<file path="config.mk">
export PLATFORM = asap7
export DESIGN_NAME = uart_tx_serializer
export DESIGN_NICKNAME = d
export VERILOG_FILES = /design/src/rtl/uart_pkg.sv /design/src/rtl/uart_baud_tick.sv /design/src/rtl/uart_tx_serializer.sv
export SDC_FILE = /design/constraint.sdc
export NUM_CORES = 1
export LEC_CHECK = 0
export BUFFER_PORTS_ARGS = -buffer_cell BUFx2_ASAP7_75t_R
export CAP_MARGIN = 20
export CORE_ASPECT_RATIO = 0.6
export CORE_MARGIN = 1
export CORE_UTILIZATION = 40
export CORNER = TC
export DETAILED_ROUTE_END_ITERATION = 6
export GPL_ROUTABILITY_DRIVEN = 0
export MAX_ROUTING_LAYER = M5
export PLACE_DENSITY_LB_ADDON = 0.08
export SYNTH_ARGS = -nofsm -noshare
export SYNTH_HDL_FRONTEND = slang
export SYNTH_SLANG_ARGS = --single-unit
</file>
<file path="constraint.sdc">
# times in ps, capacitances in fF
create_clock -name clk -period 290 [get_ports clk]
set_input_delay 0 -clock clk [delete_from_list [all_inputs] [get_ports clk]]
set_output_delay 0 -clock clk [all_outputs]
set_load 5 [all_outputs]
</file>
<file path="src/rtl/uart_pkg.sv">
// -----------------------------------------------------------------------------
// uart_pkg
// Shared definitions for the UART transmit path: FSM state encoding, data
// width, default bit-period divisor and the even-parity helper.
// No ports (package).
// -----------------------------------------------------------------------------
package uart_pkg;

  localparam int DATA_BITS       = 8;
  localparam int DEFAULT_DIVISOR = 1042;  // 10 MHz / 9600 baud

  typedef enum logic [2:0] {
    ST_IDLE   = 3'd0,
    ST_START  = 3'd1,
    ST_DATA   = 3'd2,
    ST_PARITY = 3'd3,
    ST_STOP   = 3'd4
  } uart_state_t;

  // Even parity: XOR of all data bits, so data plus parity has an even count of ones.
  function automatic logic even_parity(input logic [DATA_BITS-1:0] data);
    return ^data;
  endfunction

endpackage

</file>
<file path="src/rtl/uart_baud_tick.sv">
// -----------------------------------------------------------------------------
// uart_baud_tick
// Loadable bit-period down-counter. Counts DIVISOR-1 .. 0 while enabled and
// raises tick for one clock at count 0, reloading itself on that clock.
// Ports:
//   clk    in  system clock
//   rst    in  synchronous reset, active-high (count cleared)
//   load   in  load DIVISOR-1 (takes priority over counting)
//   enable in  count while high; tick is suppressed while low
//   tick   out one-clock pulse at each bit boundary
// -----------------------------------------------------------------------------
module uart_baud_tick
  import uart_pkg::*;
#(
  parameter int DIVISOR = DEFAULT_DIVISOR,
  parameter int CNT_W   = 16
) (
  input  logic clk,
  input  logic rst,
  input  logic load,
  input  logic enable,
  output logic tick
);

  localparam logic [CNT_W-1:0] RELOAD = CNT_W'(DIVISOR - 1);

  logic [CNT_W-1:0] count;

  // Bit-period down-counter with load priority and wrap-to-reload at zero.
  always_ff @(posedge clk) begin
    if (rst) begin
      count <= {CNT_W{1'b0}};
    end else if (load) begin
      count <= RELOAD;
    end else if (enable) begin
      if (count == {CNT_W{1'b0}}) begin
        count <= RELOAD;
      end else begin
        count <= count - {{(CNT_W-1){1'b0}}, 1'b1};
      end
    end else begin
      count <= count;
    end
  end

  assign tick = enable && (count == {CNT_W{1'b0}});

endmodule

</file>
<file path="src/rtl/uart_tx_serializer.sv">
// -----------------------------------------------------------------------------
// uart_tx_serializer
// Byte-wide UART transmitter, 8N1 by default. Defining UART_TX_PARITY_EN adds
// an even-parity bit between the data bits and the stop bit (8E1).
// Ports:
//   clk       in   system clock, rising edge
//   rst       in   synchronous reset, active-high
//   tx_data   in   [7:0] byte to send, sampled only on acceptance
//   tx_valid  in   producer has a byte on tx_data
//   tx_ready  out  can accept (IDLE and not in reset); transfer = valid && ready
//   tx_out    out  registered serial line, idle high
//   busy      out  registered, high while a frame is in flight
// Parameters: DIVISOR clocks per bit (2..65535), CNT_W counter width
// (2**CNT_W > DIVISOR).
// -----------------------------------------------------------------------------
module uart_tx_serializer
  import uart_pkg::*;
#(
  parameter int DIVISOR = DEFAULT_DIVISOR,
  parameter int CNT_W   = 16
) (
  input  logic       clk,
  input  logic       rst,
  input  logic [7:0] tx_data,
  input  logic       tx_valid,
  output logic       tx_ready,
  output logic       tx_out,
  output logic       busy
);

  uart_state_t          state;
  logic [DATA_BITS-1:0] shift;
  logic [2:0]           bit_idx;
  logic                 accept;
  logic                 tick;
`ifdef UART_TX_PARITY_EN
  logic                 parity_bit;
`endif

  assign tx_ready = (state == ST_IDLE) && !rst;
  assign accept   = tx_valid && tx_ready;

  // The counter is loaded on acceptance so the START bit gets a full period.
  uart_baud_tick #(
    .DIVISOR (DIVISOR),
    .CNT_W   (CNT_W)
  ) u_baud_tick (
    .clk    (clk),
    .rst    (rst),
    .load   (accept),
    .enable (busy),
    .tick   (tick)
  );

  // Frame FSM; tx_out is registered with the value for the state being entered.
  always_ff @(posedge clk) begin
    if (rst) begin
      state   <= ST_IDLE;
      tx_out  <= 1'b1;
      busy    <= 1'b0;
      shift   <= {DATA_BITS{1'b0}};
      bit_idx <= 3'd0;
`ifdef UART_TX_PARITY_EN
      parity_bit <= 1'b0;
`endif
    end else begin
      case (state)
        ST_IDLE: begin
          if (accept) begin
            shift   <= tx_data;
            bit_idx <= 3'd0;
            state   <= ST_START;
            tx_out  <= 1'b0;
            busy    <= 1'b1;
`ifdef UART_TX_PARITY_EN
            parity_bit <= even_parity(tx_data);
`endif
          end
        end
        ST_START: begin
          if (tick) begin
            state  <= ST_DATA;
            tx_out <= shift[0];
          end
        end
        ST_DATA: begin
          if (tick) begin
            if (bit_idx == 3'd7) begin
              bit_idx <= 3'd0;
`ifdef UART_TX_PARITY_EN
              state   <= ST_PARITY;
              tx_out  <= parity_bit;
`else
              state   <= ST_STOP;
              tx_out  <= 1'b1;
`endif
            end else begin
              // LSB first: the next bit to drive is shift[1] before the shift lands.
              bit_idx <= bit_idx + 3'd1;
              shift   <= {1'b0, shift[DATA_BITS-1:1]};
              tx_out  <= shift[1];
            end
          end
        end
`ifdef UART_TX_PARITY_EN
        ST_PARITY: begin
          if (tick) begin
            state  <= ST_STOP;
            tx_out <= 1'b1;
          end
        end
`endif
        ST_STOP: begin
          if (tick) begin
            state  <= ST_IDLE;
            tx_out <= 1'b1;
            busy   <= 1'b0;
          end
        end
        default: begin
          // Unreachable encodings recover to a quiet idle line.
          state  <= ST_IDLE;
          tx_out <= 1'b1;
          busy   <= 1'b0;
        end
      endcase
    end
  end

endmodule

</file>
==> results of run 1 <==
[stage by stage]
step	util (%)	std cells	power (mW)	hold WS [ps]	worst slack [ps]
6_report	48.07	255	0.5733	6.368	11.62
5_1_grt	48.07	255	0.5928	3.663	4.240
4_1_cts	47.31	250	0.5693	4.250	5.050
3_5_place_dp	44.18	230	0.4618	31.74	21.65
3_3_place_gp	44.18	230	0.4593	31.78	26.75
2_1_floorplan	-	175	0.4362	14.60	39.88
[cell usage after synthesis]
master	instances	area share, %
DFFHQNx1	32	38
AND2x2	7	2.5
BUFx4f	2	0.95
OR2x2	1	0.36
NOR2x1	4	1.4
AND4x1	7	2.9
INVx2	1	0.24
NOR3x1	1	0.66
AND3x2	1	0.42
OR4x1	2	0.84
AND3x1	9	3.2
AO33x2	1	0.60
INVx4	1	0.36
AO21x1	6	2.1
OR5x1	1	0.48
AOI21x1	10	4.8
XNOR2x2	6	3.9
NAND2x1	9	3.2
XOR2x2	2	1.3
OA21x2	14	5.8
AOI211x1	7	5.0
NAND2x2	1	0.60
AO32x1	1	0.48
OR3x1	6	2.1
BUFx3	2	0.72
AND5x1	3	1.4
NAND3x1	1	0.66
AND3x4	1	0.84
AO21x2	1	0.42
BUFx6f	2	1.2
AO211x2	1	0.95
INVx1	12	2.1
OAI21x1	5	2.4
OA211x2	9	4.3
AND4x2	3	1.4
BUFx2	3	0.89
[final cells by class]
class                           instances  area, um2  area share, %
Multi-Input combinational cell        120      13.52          47.13
Sequential cell                        32      9.346          32.59
Tap cell                               44      1.283          4.474
Timing Repair Buffer                   37      2.872          10.02
Clock buffer                            8     0.9914          3.457
Inverter                               14     0.6707          2.339
[state kept, by name, summed over array words and instances (netlist names)]
name,flops
shift,8
bit_idx,3
u_baud_tick.count,16
tx_out,1
state,3
busy,1
[power groups by stage]
stage / clock network (mW) / logic, mW / registers [mW]
finish: 0.108 / 0.253 / 0.212
global route: 0.113 / 0.265 / 0.215
CTS: 0.110 / 0.248 / 0.212
detailed placement: 0 / 0.244 / 0.218
global placement: 0 / 0.242 / 0.218
floorplan: 0 / 0.225 / 0.211
[final timing paths]
kind / from / endpoint / cells past startpoint
max: state[0] / shift[4] / 6
min: tx_data[3] / shift[3] / 5
max reg2reg: state[0] / shift[4] / 6
min reg2reg: shift[3] / shift[3] / 1
[tightest hold or removal path: stages]
cell and delay (ps):
BUFx2 15, BUFx2 18, NAND2x1 10, OA211x2 23
AOI211x1 9
[per-layer routing]
metal,wire (um),vias to the layer above
M1,-,703
M2,207,932
M3,183,78
M4,28,14
M5,9,0
M6,0,0
M7,0,-
[cells by family (layout without fill, tap and decap cells)]
kind of cell	after synthesis	count (layout)
XOR/XNOR	8	8
flip-flops	32	32
buffers and inverters	23	59
AO/OA/AOI/OAI	55	55
AND/OR/NAND/NOR	57	57
[what timing repair did]
| item | 4_1_cts | 5_1_grt |
|---|---|---|
| endpoints found under the hold margin | 17 | 0 |
| resized for setup | 0 | 1 |
| endpoints found under the setup margin | 0 | 1 |
| setup buffers | 0 | 5 |
| hold buffers | 12 | 0 |
==> reports/qor.txt, run 1 <==
Initial core utilization: 40.96%
RSZ-0062 raised after global routing: false
Critical path, cell by cell: INVx1 -> OR3x1 -> BUFx3 -> NAND2x1 -> OA211x2 -> AOI211x1
Largest net degree at the start of global routing: 17
Commonest non-fill, non-tap cells in the layout: DFFHQNx1 (31), BUFx2 (31), OA21x2 (14)
Vias in the first global route: 1553
DP Area: 26.36 um2
Fraction of layout cells with a size suffix above 1: 45.50%
Post-synthesis adder-cell area fraction: 0%
Residual DRC count: 0
Synthesis-stage register bit count: 32
Worst Skew: 4.694 ps
Ant. Diodes: 0
Number of filler cells placed in the layout: 297
Critical setup path kind: flip-flop to flip-flop
Clk network pwr share: 18.9%
Via density: 6.773
Register area share after synthesis: 38.19%
Io pins: 14
Arrival @ worst endpoint: 315 ps
Main combinational cell family by area after synthesis: compound AO/OA/AOI/OAI gates
Req. time, crit path: 326 ps
CTS max path bufs: 2
Core area: 59.66 um2
Crit-path leading delay family: flip-flops
Pleak: 25.08 nW
HP Class: input port to flip-flop
Worst Path Buf+Inv: 2
Die area: 97.37 um2
Period minus WS final: 278.4 ps
Cells after Synth: 175
Hpwl dp: 305.1 um
Yosys warns: 1
Num rows: 22
Hold Vio Cnt, Final: 0
Sink Count: 32
CTS tree: done
Switching pwr: 202.0 uW
Die width: 12.09 um
First-pass GRT wire length: 718 um
Compound-Gate Fraction of Synth Area: 26.91%
M2 Use GR: 15.18%
GR Util M3: 9.203%
Starting DRT DRC Count: 34
R2R Setup Slk: 12 ps
Sw Share: 35.24%
M4 Track Usage GR: 2.192%
Final period util: 95.99%
CP Capture Type: flip-flop
Average size of a mapped cell: 0.1396 um2
Design area: 28.68 um2
Setup TNS: 0 ps
Layout Nets: 221
Wire per inst: 1.682 um
Post-synthesis xor/xnor area fraction: 5.251%
Gr busiest metal: M2
Yosys cell types: 36
Root Driver: BUFx2
Cts bufs inserted: 5
Reg power frac: 37.0%
Max-cap violations: 0
Setup Viol. Count Final: 0
Critical path launch point type: flip-flop
Synth Cell Area: 24.44 um2
Die Y-Extent: 8.054 um
CP peak stage delay: 82 ps
Pre-antenna DRT Iters: 2
Total track usage: 7.387%
DRT antenna net count: 0
Status: finished, final reports clean
Later-pin clock latency in the skew report: 52 ps
P&R area growth vs syn: 17.36%
Logic pwr share: 44.1%
GRT overflow: 0
# port buffers: 13
Maximum vdd drop: 6.979 mV
Total vias in the final route: 1727
Slew Viols, Final: 0
Worst Tran Pin Value: 74.26 ps
Simple logic cell fraction of the synthesized area: 23.15%
Pwr Density: 19990 nW/um2
Routed WL: 429 um
H-tree levels: 2
Fmax: 3592 MHz
Post-Syn Nets: 186
Relative slew slack: 76.79%
Critical path's slowest cell: DFFHQNx1
CP Max Fanout: 15
P_int: 371.2 uW
CTS clk-pin slew, worst paths: 32 ps
Power figures use the tool's default switching activity.
==> run 2: changes to the inputs <==
--- a/config.mk
+++ b/config.mk
@@ -5,6 +5,7 @@
 export SDC_FILE = /design/constraint.sdc
 export NUM_CORES = 1
 export LEC_CHECK = 0
+export ABC_AREA = 1
 export BUFFER_PORTS_ARGS = -buffer_cell BUFx2_ASAP7_75t_R
 export CAP_MARGIN = 20
 export CORE_ASPECT_RATIO = 0.6
==> run 2 against run 1 <==
Net effect:
- clock power up 4%
- maximum frequency increased by 1.2%
- sequential share of layout area is 4.0 points lower
- clock skew decreased by 1.7 ps
- cell count increased by 20%
- worst setup slack improved by 3.2 ps
- global-route usage barely moved
==> reports/qor.txt, run 2 <==
Layout Nets: 271 (was 221)
Status: finished, final reports clean (unchanged)
Synth Cell Area: 28.04 um2 (was 24.44 um2)
Cells after Synth: 223 (was 175)
Relative slew slack: 81.93% (was 76.79%)
H-tree levels: 2 (unchanged)
Post-synth ARST share: 0% (unchanged)
Synthesis-stage register bit count: 32 (unchanged)
Cts repair resizes: 0 (unchanged)
Largest net degree at the start of global routing: 16 (was 17)
Worst Tran Pin Value: 57.82 ps (was 74.26 ps)
WL M4: 28 um (unchanged)
Critical setup path kind: flip-flop to flip-flop (unchanged)
Req. time, crit path: 334 ps (was 326 ps)
Fraction of layout cells with a size suffix above 1: 35.25% (was 45.50%)
Pre-antenna DRT Iters: 3 (was 2)
Starting DRT DRC Count: 21 (was 34)
CP Capture Type: flip-flop (unchanged)
P&R area growth vs syn: 16.38% (was 17.36%)
Commonest non-fill, non-tap cells in the layout: DFFHQNx1 (32), INVx1 (29), BUFx2 (26) (was DFFHQNx1 (31), BUFx2 (31), OA21x2 (14))
Root Driver: BUFx4 (was BUFx2)
Total vias in the final route: 1786 (was 1727)
Yosys warns: 1 (unchanged)
Most common cell after layout, fill and taps aside: DFFHQNx1
HP Class: input port to flip-flop (unchanged)
Die Y-Extent: 8.485 um (was 8.054 um)
First-pass GRT wire length: 763 um (was 718 um)
Post-Syn Nets: 234 (was 186)
GRT overflow: 0 (unchanged)
Max-cap violations: 0 (unchanged)
Average size of a mapped cell: 0.1257 um2 (was 0.1396 um2)
Via density: 5.818 (was 6.773)
Num rows: 23 (was 22)
Die width: 12.81 um (was 12.09 um)
Setup Viol. Count Final: 0 (unchanged)
Area contributors post-synth: DFFHQNx1 (33%), NAND2x1 (7.2%), NOR2x1 (7.2%), AOI21x1 (5.8%), NOR2x2 (5.7%) (was DFFHQNx1 (38%), OA21x2 (5.8%), AOI211x1 (5.0%), AOI21x1 (4.8%), OA211x2 (4.3%))
Die area: 108.7 um2 (was 97.37 um2)
Core area: 66.73 um2 (was 59.66 um2)
Synth cell count leaders: DFFHQNx1 (32), INVx1 (29), NAND2x1 (23), NOR2x1 (23), AO21x1 (18) (was DFFHQNx1 (32), OA21x2 (14), INVx1 (12))
Slew Viols, Final: 0 (unchanged)
Share of the synthesized area in the top cell type: 33.28% (was 38.19%)
Most used DFF post-synth: DFFHQNx1 (unchanged)
Setup bufs post-CTS: 0 (unchanged)
Fmax: 3634 MHz (was 3592 MHz)
Cts bufs inserted: 5 (unchanged)
RSZ-0062 raised after global routing: false (unchanged)
WL M3: 171 um (was 183 um)
Setup TNS: 0 ps (unchanged)
CTS tree: done (unchanged)
Routed WL: 449 um (was 429 um)
Largest Register: u_baud_tick.count (unchanged)
Pleak: 27.56 nW (was 25.08 nW)
Top-count cell post-synth: DFFHQNx1 (unchanged)
Worst Skew: 2.968 ps (was 4.694 ps)
Later-pin clock latency in the skew report: 55 ps (was 52 ps)
Hpwl dp: 353.3 um (was 305.1 um)
CTS clk-pin slew, worst paths: 21 ps (was 32 ps)
CTS max path bufs: 2 (unchanged)
Arrival @ worst endpoint: 319 ps (was 315 ps)
Residual DRC count: 0 (unchanged)
Maximum vdd drop: 12.30 mV (was 6.979 mV)
Critical path launch point type: flip-flop (unchanged)
Io pins: 14 (unchanged)
Cell taking the most area after synthesis: DFFHQNx1 (unchanged)
Wire per inst: 1.463 um (was 1.682 um)
CP Max Fanout: 15 (unchanged)
Worst hold slack: 4.633 ps (was 6.368 ps)
Largest registers: u_baud_tick.count x16, shift x8 (unchanged)
Hold Vio Cnt, Final: 0 (unchanged)
DRT antenna net count: 0 (unchanged)
Initial core utilization: 42.01% (was 40.96%)
Period minus WS final: 275.2 ps (was 278.4 ps)
Routed length on M2: 233 um (was 207 um)
Total track usage: 7.420% (was 7.387%)
Max reg flops: 16 (unchanged)
Pwr Density: 20920 nW/um2 (was 19990 nW/um2)
Vias in the first global route: 1734 (was 1553)
# port buffers: 13 (unchanged)
Ant. Diodes: 0 (unchanged)
Register area share after synthesis: 33.28% (was 38.19%)
Final period util: 94.90% (was 95.99%)
Yosys cell types: 31 (was 36)
Sink Count: 32 (unchanged)
==> run 2: cell types whose count changed in the layout (fill, tap and decap cells not counted), sizes merged, moves of 8 or more <==
cell / change
NAND2: +19
AO21: +11
OA211: -9
NOR2: +30
AND2: +8
INV: +17
OA21: -8
==> run 2: logic make-up after synthesis <==
family | synth area share, %
buf+inv | 6.812
flops | 33.28
simple gates | 36.71
xor+xnor | 2.288
compound gates | 20.90
==> run 2: report_power, final <==
| part | leakage, nW | switching, mW | total [mW] | internal [mW] |
|---|---|---|---|---|
| combinational | 19.1 | 0.216 | 0.362 | 0.145 |
| clock | 1.35 | 0.0458 | 0.112 | 0.0661 |
| sequential | 7.11 | 0.0275 | 0.209 | 0.182 |
| total | 27.6 | 0.290 | 0.683 | 0.393 |
==> run 2: metrics by stage <==
| stage | utilization (%) | total power [mW] | setup slack (ps) | instances | instance area, um2 |
|---|---|---|---|---|---|
| floorplan | - | 0.5298 | 25.24 | 223 | 28.04 |
| global placement | 45.93 | 0.5759 | 26.27 | 286 | 30.65 |
| detailed placement | 45.93 | 0.5751 | 24.46 | 286 | 30.65 |
| CTS | 48.90 | 0.6879 | 14.45 | 307 | 32.63 |
| global route | 48.90 | 0.7088 | 1.925 | 307 | 32.63 |
| finish | 48.90 | 0.6826 | 14.80 | 307 | 32.63 |
==> run 2: timing repair <==
action,4_1_cts,5_1_grt
setup endpoints to repair,0,0
endpoints found under the hold margin,17,0
hold buffers,13,0
==> run 2: critical path, cell delays in order, from the launching register on <==
cell,delay (ps)
DFFHQNx1,67
NAND2x2,26
NOR2x2,23
NAND3x2,29
NOR3x2,23
OAI21x1,18
BUFx6f,28
NAND2x1,13
AOI21x1,13
BUFx2,20
==> run 2: area by class of cell <==
class                           count  area [um2]
Fill cell                         356       34.10
Multi-Input combinational cell    155       16.80
Sequential cell                    32       9.331
Timing Repair Buffer               35       2.741
Inverter                           31       1.385
Tap cell                           46       1.341
Clock buffer                        8       1.035
==> run 2: path summary, 6_finish.rpt <==
path | endpoint | cells after the start | from | slack [ps]
setup / recovery | shift[7] | 9 | u_baud_tick.count[4] | 15
hold / removal | shift[4] | 5 | tx_data[4] | 5
setup reg to reg | shift[7] | 9 | u_baud_tick.count[4] | 15
hold reg to reg | tx_out | 3 | tx_out | 67
==> run 2: routing by layer <==
| layer | global-route usage (%) | share of wire, % |
|---|---|---|
| M2 | 14.63 | 52 |
| M4 | 2.559 | 6.2 |
| M7 | - | 0 |
| M5 | 2.104 | 3.6 |
| M3 | 8.797 | 38 |
| M6 | - | 0 |
==> run 3: changes to the inputs <==
--- a/config.mk
+++ b/config.mk
@@ -5,7 +5,6 @@
 export SDC_FILE = /design/constraint.sdc
 export NUM_CORES = 1
 export LEC_CHECK = 0
-export ABC_AREA = 1
 export BUFFER_PORTS_ARGS = -buffer_cell BUFx2_ASAP7_75t_R
 export CAP_MARGIN = 20
 export CORE_ASPECT_RATIO = 0.6
@@ -16,6 +15,7 @@
 export GPL_ROUTABILITY_DRIVEN = 0
 export MAX_ROUTING_LAYER = M5
 export PLACE_DENSITY_LB_ADDON = 0.08
+export RECOVER_POWER = 25
 export SYNTH_ARGS = -nofsm -noshare
 export SYNTH_HDL_FRONTEND = slang
 export SYNTH_SLANG_ARGS = --single-unit
==> run 3 against run 2 <==
Net effect:
- critical path depth is 3 lower
- non-clock buffer count is 2 higher
- register-to-register slack worse by 3 ps
- first-iteration DRC count is 33% higher
- sequential power hardly changed
- combinational power is 31% lower
- clock-buffer cell count stayed put
- utilization is 0.90 points lower
- largest cell class unchanged
- highest routed layer unchanged
==> reports/qor.txt, run 3 (synthesis results as in run 1) <==
Status: finished, final reports clean (unchanged)
CTS clk-pin slew, worst paths: 32 ps (was 21 ps)
# port buffers: 13 (unchanged)
Hpwl dp: 305.1 um (was 353.3 um)
Setup Viol. Count Final: 0 (unchanged)
CTS tree: done (unchanged)
Setup TNS: 0 ps (unchanged)
Via density: 6.682 (was 5.818)
Clk network pwr share: 19.0% (was 16.4%)
Final period util: 95.78% (was 94.90%)
CP Capture Type: flip-flop (unchanged)
Max-cap violations: 0 (unchanged)
First-pass GRT wire length: 718 um (was 763 um)
Cts bufs inserted: 5 (unchanged)
Reg power frac: 37.1% (was 30.6%)
Die width: 12.09 um (was 12.81 um)
Req. time, crit path: 326 ps (was 334 ps)
Commonest non-fill, non-tap cells in the layout: BUFx2 (32), DFFHQNx1 (31), OA21x2 (14) (was DFFHQNx1 (32), INVx1 (29), BUFx2 (26))
Placed cells: 230 (was 286)
Residual DRC count: 0 (unchanged)
GRT overflow: 0 (unchanged)
Later-pin clock latency in the skew report: 52 ps (was 55 ps)
Worst Tran Pin Value: 74.44 ps (was 57.82 ps)
Total track usage: 7.387% (was 7.420%)
DRT antenna net count: 0 (unchanged)
RSZ-0062 raised after global routing: false (unchanged)
Arrival @ worst endpoint: 314 ps (was 319 ps)
Critical setup path kind: flip-flop to flip-flop (unchanged)
Largest registers: u_baud_tick.count x16, shift x8 (unchanged)
Starting DRT DRC Count: 28 (was 21)
Largest net degree at the start of global routing: 17 (was 16)
Maximum vdd drop: 6.977 mV (was 12.30 mV)
Pwr Density: 19940 nW/um2 (was 20920 nW/um2)
Num rows: 22 (was 23)
Layout Nets: 221 (was 271)
Pre-antenna DRT Iters: 4 (was 3)
HP Class: input port to flip-flop (unchanged)
Initial core utilization: 40.96% (was 42.01%)
Hold Vio Cnt, Final: 0 (unchanged)
Most common cell after layout, fill and taps aside: BUFx2 (was DFFHQNx1)
Relative slew slack: 76.74% (was 81.93%)
Fraction of layout cells with a size suffix above 1: 44.55% (was 35.25%)
Final Core Density: 48.00% (was 48.90%)
Total vias in the final route: 1704 (was 1786)
Worst Skew: 4.519 ps (was 2.968 ps)
Critical path launch point type: flip-flop (unchanged)
H-tree levels: 2 (unchanged)
Worst hold slack: 6.265 ps (was 4.633 ps)
Ant. Diodes: 0 (unchanged)
Routed WL: 427 um (was 449 um)
P&R area growth vs syn: 17.18% (was 16.38%)
DP Area: 26.36 um2 (was 30.65 um2)
Logic pwr share: 43.9% (was 53.0%)
Pleak: 24.98 nW (was 27.56 nW)
Sw Share: 35.23% (was 42.42%)
Period minus WS final: 277.8 ps (was 275.2 ps)
CTS max path bufs: 2 (unchanged)
P_int: 369.8 uW (was 393.0 uW)
Root Driver: BUFx2 (was BUFx4)
Slew Viols, Final: 0 (unchanged)
Max reg flops: 16 (unchanged)
CP Max Fanout: 15 (unchanged)
Io pins: 14 (unchanged)
Wire per inst: 1.675 um (was 1.463 um)
Largest Register: u_baud_tick.count (unchanged)
Core area: 59.66 um2 (was 66.73 um2)
Switching pwr: 201.2 uW (was 289.6 uW)
Fmax: 3600 MHz (was 3634 MHz)
Die Y-Extent: 8.054 um (was 8.485 um)
Fin cells: 255 (was 307)
Design area: 28.64 um2 (was 32.63 um2)
Die area: 97.37 um2 (was 108.7 um2)
Vias in the first global route: 1553 (was 1734)
Sink Count: 32 (unchanged)
==> run 3: cell count changes in the layout (fill, tap and decap cells not counted), sizes merged, moves of 5 or more <==
| cell | change |
|---|---|
| AND2 | -8 |
| AND4 | +7 |
| AO21 | -11 |
| AOI211 | +6 |
| INV | -17 |
| NAND2 | -19 |
| NOR2 | -30 |
| OA21 | +8 |
| OA211 | +9 |
| OAI21 | -6 |
| XNOR2 | +5 |
==> run 3: stage by stage <==
| stage | setup WS [ps] | power [mW] |
|---|---|---|
| floorplan | 39.88 | 0.4362 |
| detailed placement | 21.65 | 0.4618 |
| CTS | 5.050 | 0.5693 |
| global placement | 26.75 | 0.4593 |
| global route | 4.240 | 0.5908 |
| finish | 12.24 | 0.5710 |
==> run 3: final timing paths <==
| path | startpoint | endpoint | slack (ps) | depth (start not counted) |
|---|---|---|---|---|
| worst max-delay path | state[0] | shift[4] | 12 | 6 |
| worst min-delay path | tx_data[0] | shift[0] | 6 | 5 |
| worst max register to register | state[0] | shift[4] | 12 | 6 |
| worst min register to register | shift[3] | shift[3] | 57 | 1 |
==> run 3: area by class of cell <==
type | count | area [um2]
clock buffer | 8 | 0.9914
fill | 297 | 31.03
inverter | 14 | 0.6561
multi-input combinational | 120 | 13.50
sequential | 32 | 9.346
tap | 44 | 1.283
timing repair buffer | 37 | 2.858
==> run 3: timing repair <==
item / CTS / global route
endpoints found under the hold margin: 17 / 0
resized for setup: 0 / 1
hold buffers: 12 / 0
setup buffers: 0 / 5
setup endpoints to repair: 0 / 1
==> run 3: worst max-delay path: stages, from the launching register on <==
cell and delay (ps):
DFFHQNx1 82, INVx1 23, OR3x1 42, BUFx3 44, NAND2x1 13, OA211x2 39, AOI211x1 16
==> run 3: power by group through the flow <==
| stage | Clock, mW | Combinational [mW] | Sequential [mW] |
|---|---|---|---|
| 5_1_grt | 0.113 | 0.263 | 0.214 |
| 2_1_floorplan | 0 | 0.225 | 0.211 |
| 4_1_cts | 0.110 | 0.248 | 0.212 |
| 6_report | 0.108 | 0.251 | 0.212 |
| 3_3_place_gp | 0 | 0.242 | 0.218 |
| 3_5_place_dp | 0 | 0.244 | 0.218 |
==> run 3: metal layers <==
layer | up-vias | routed length [um] | track usage, %
M1 | 703 | - | -
M5 | 0 | 9 | 1.372
M4 | 14 | 29 | 2.192
M7 | - | 0 | -
M3 | 84 | 186 | 9.203
M2 | 903 | 201 | 15.18
M6 | 0 | 0 | -
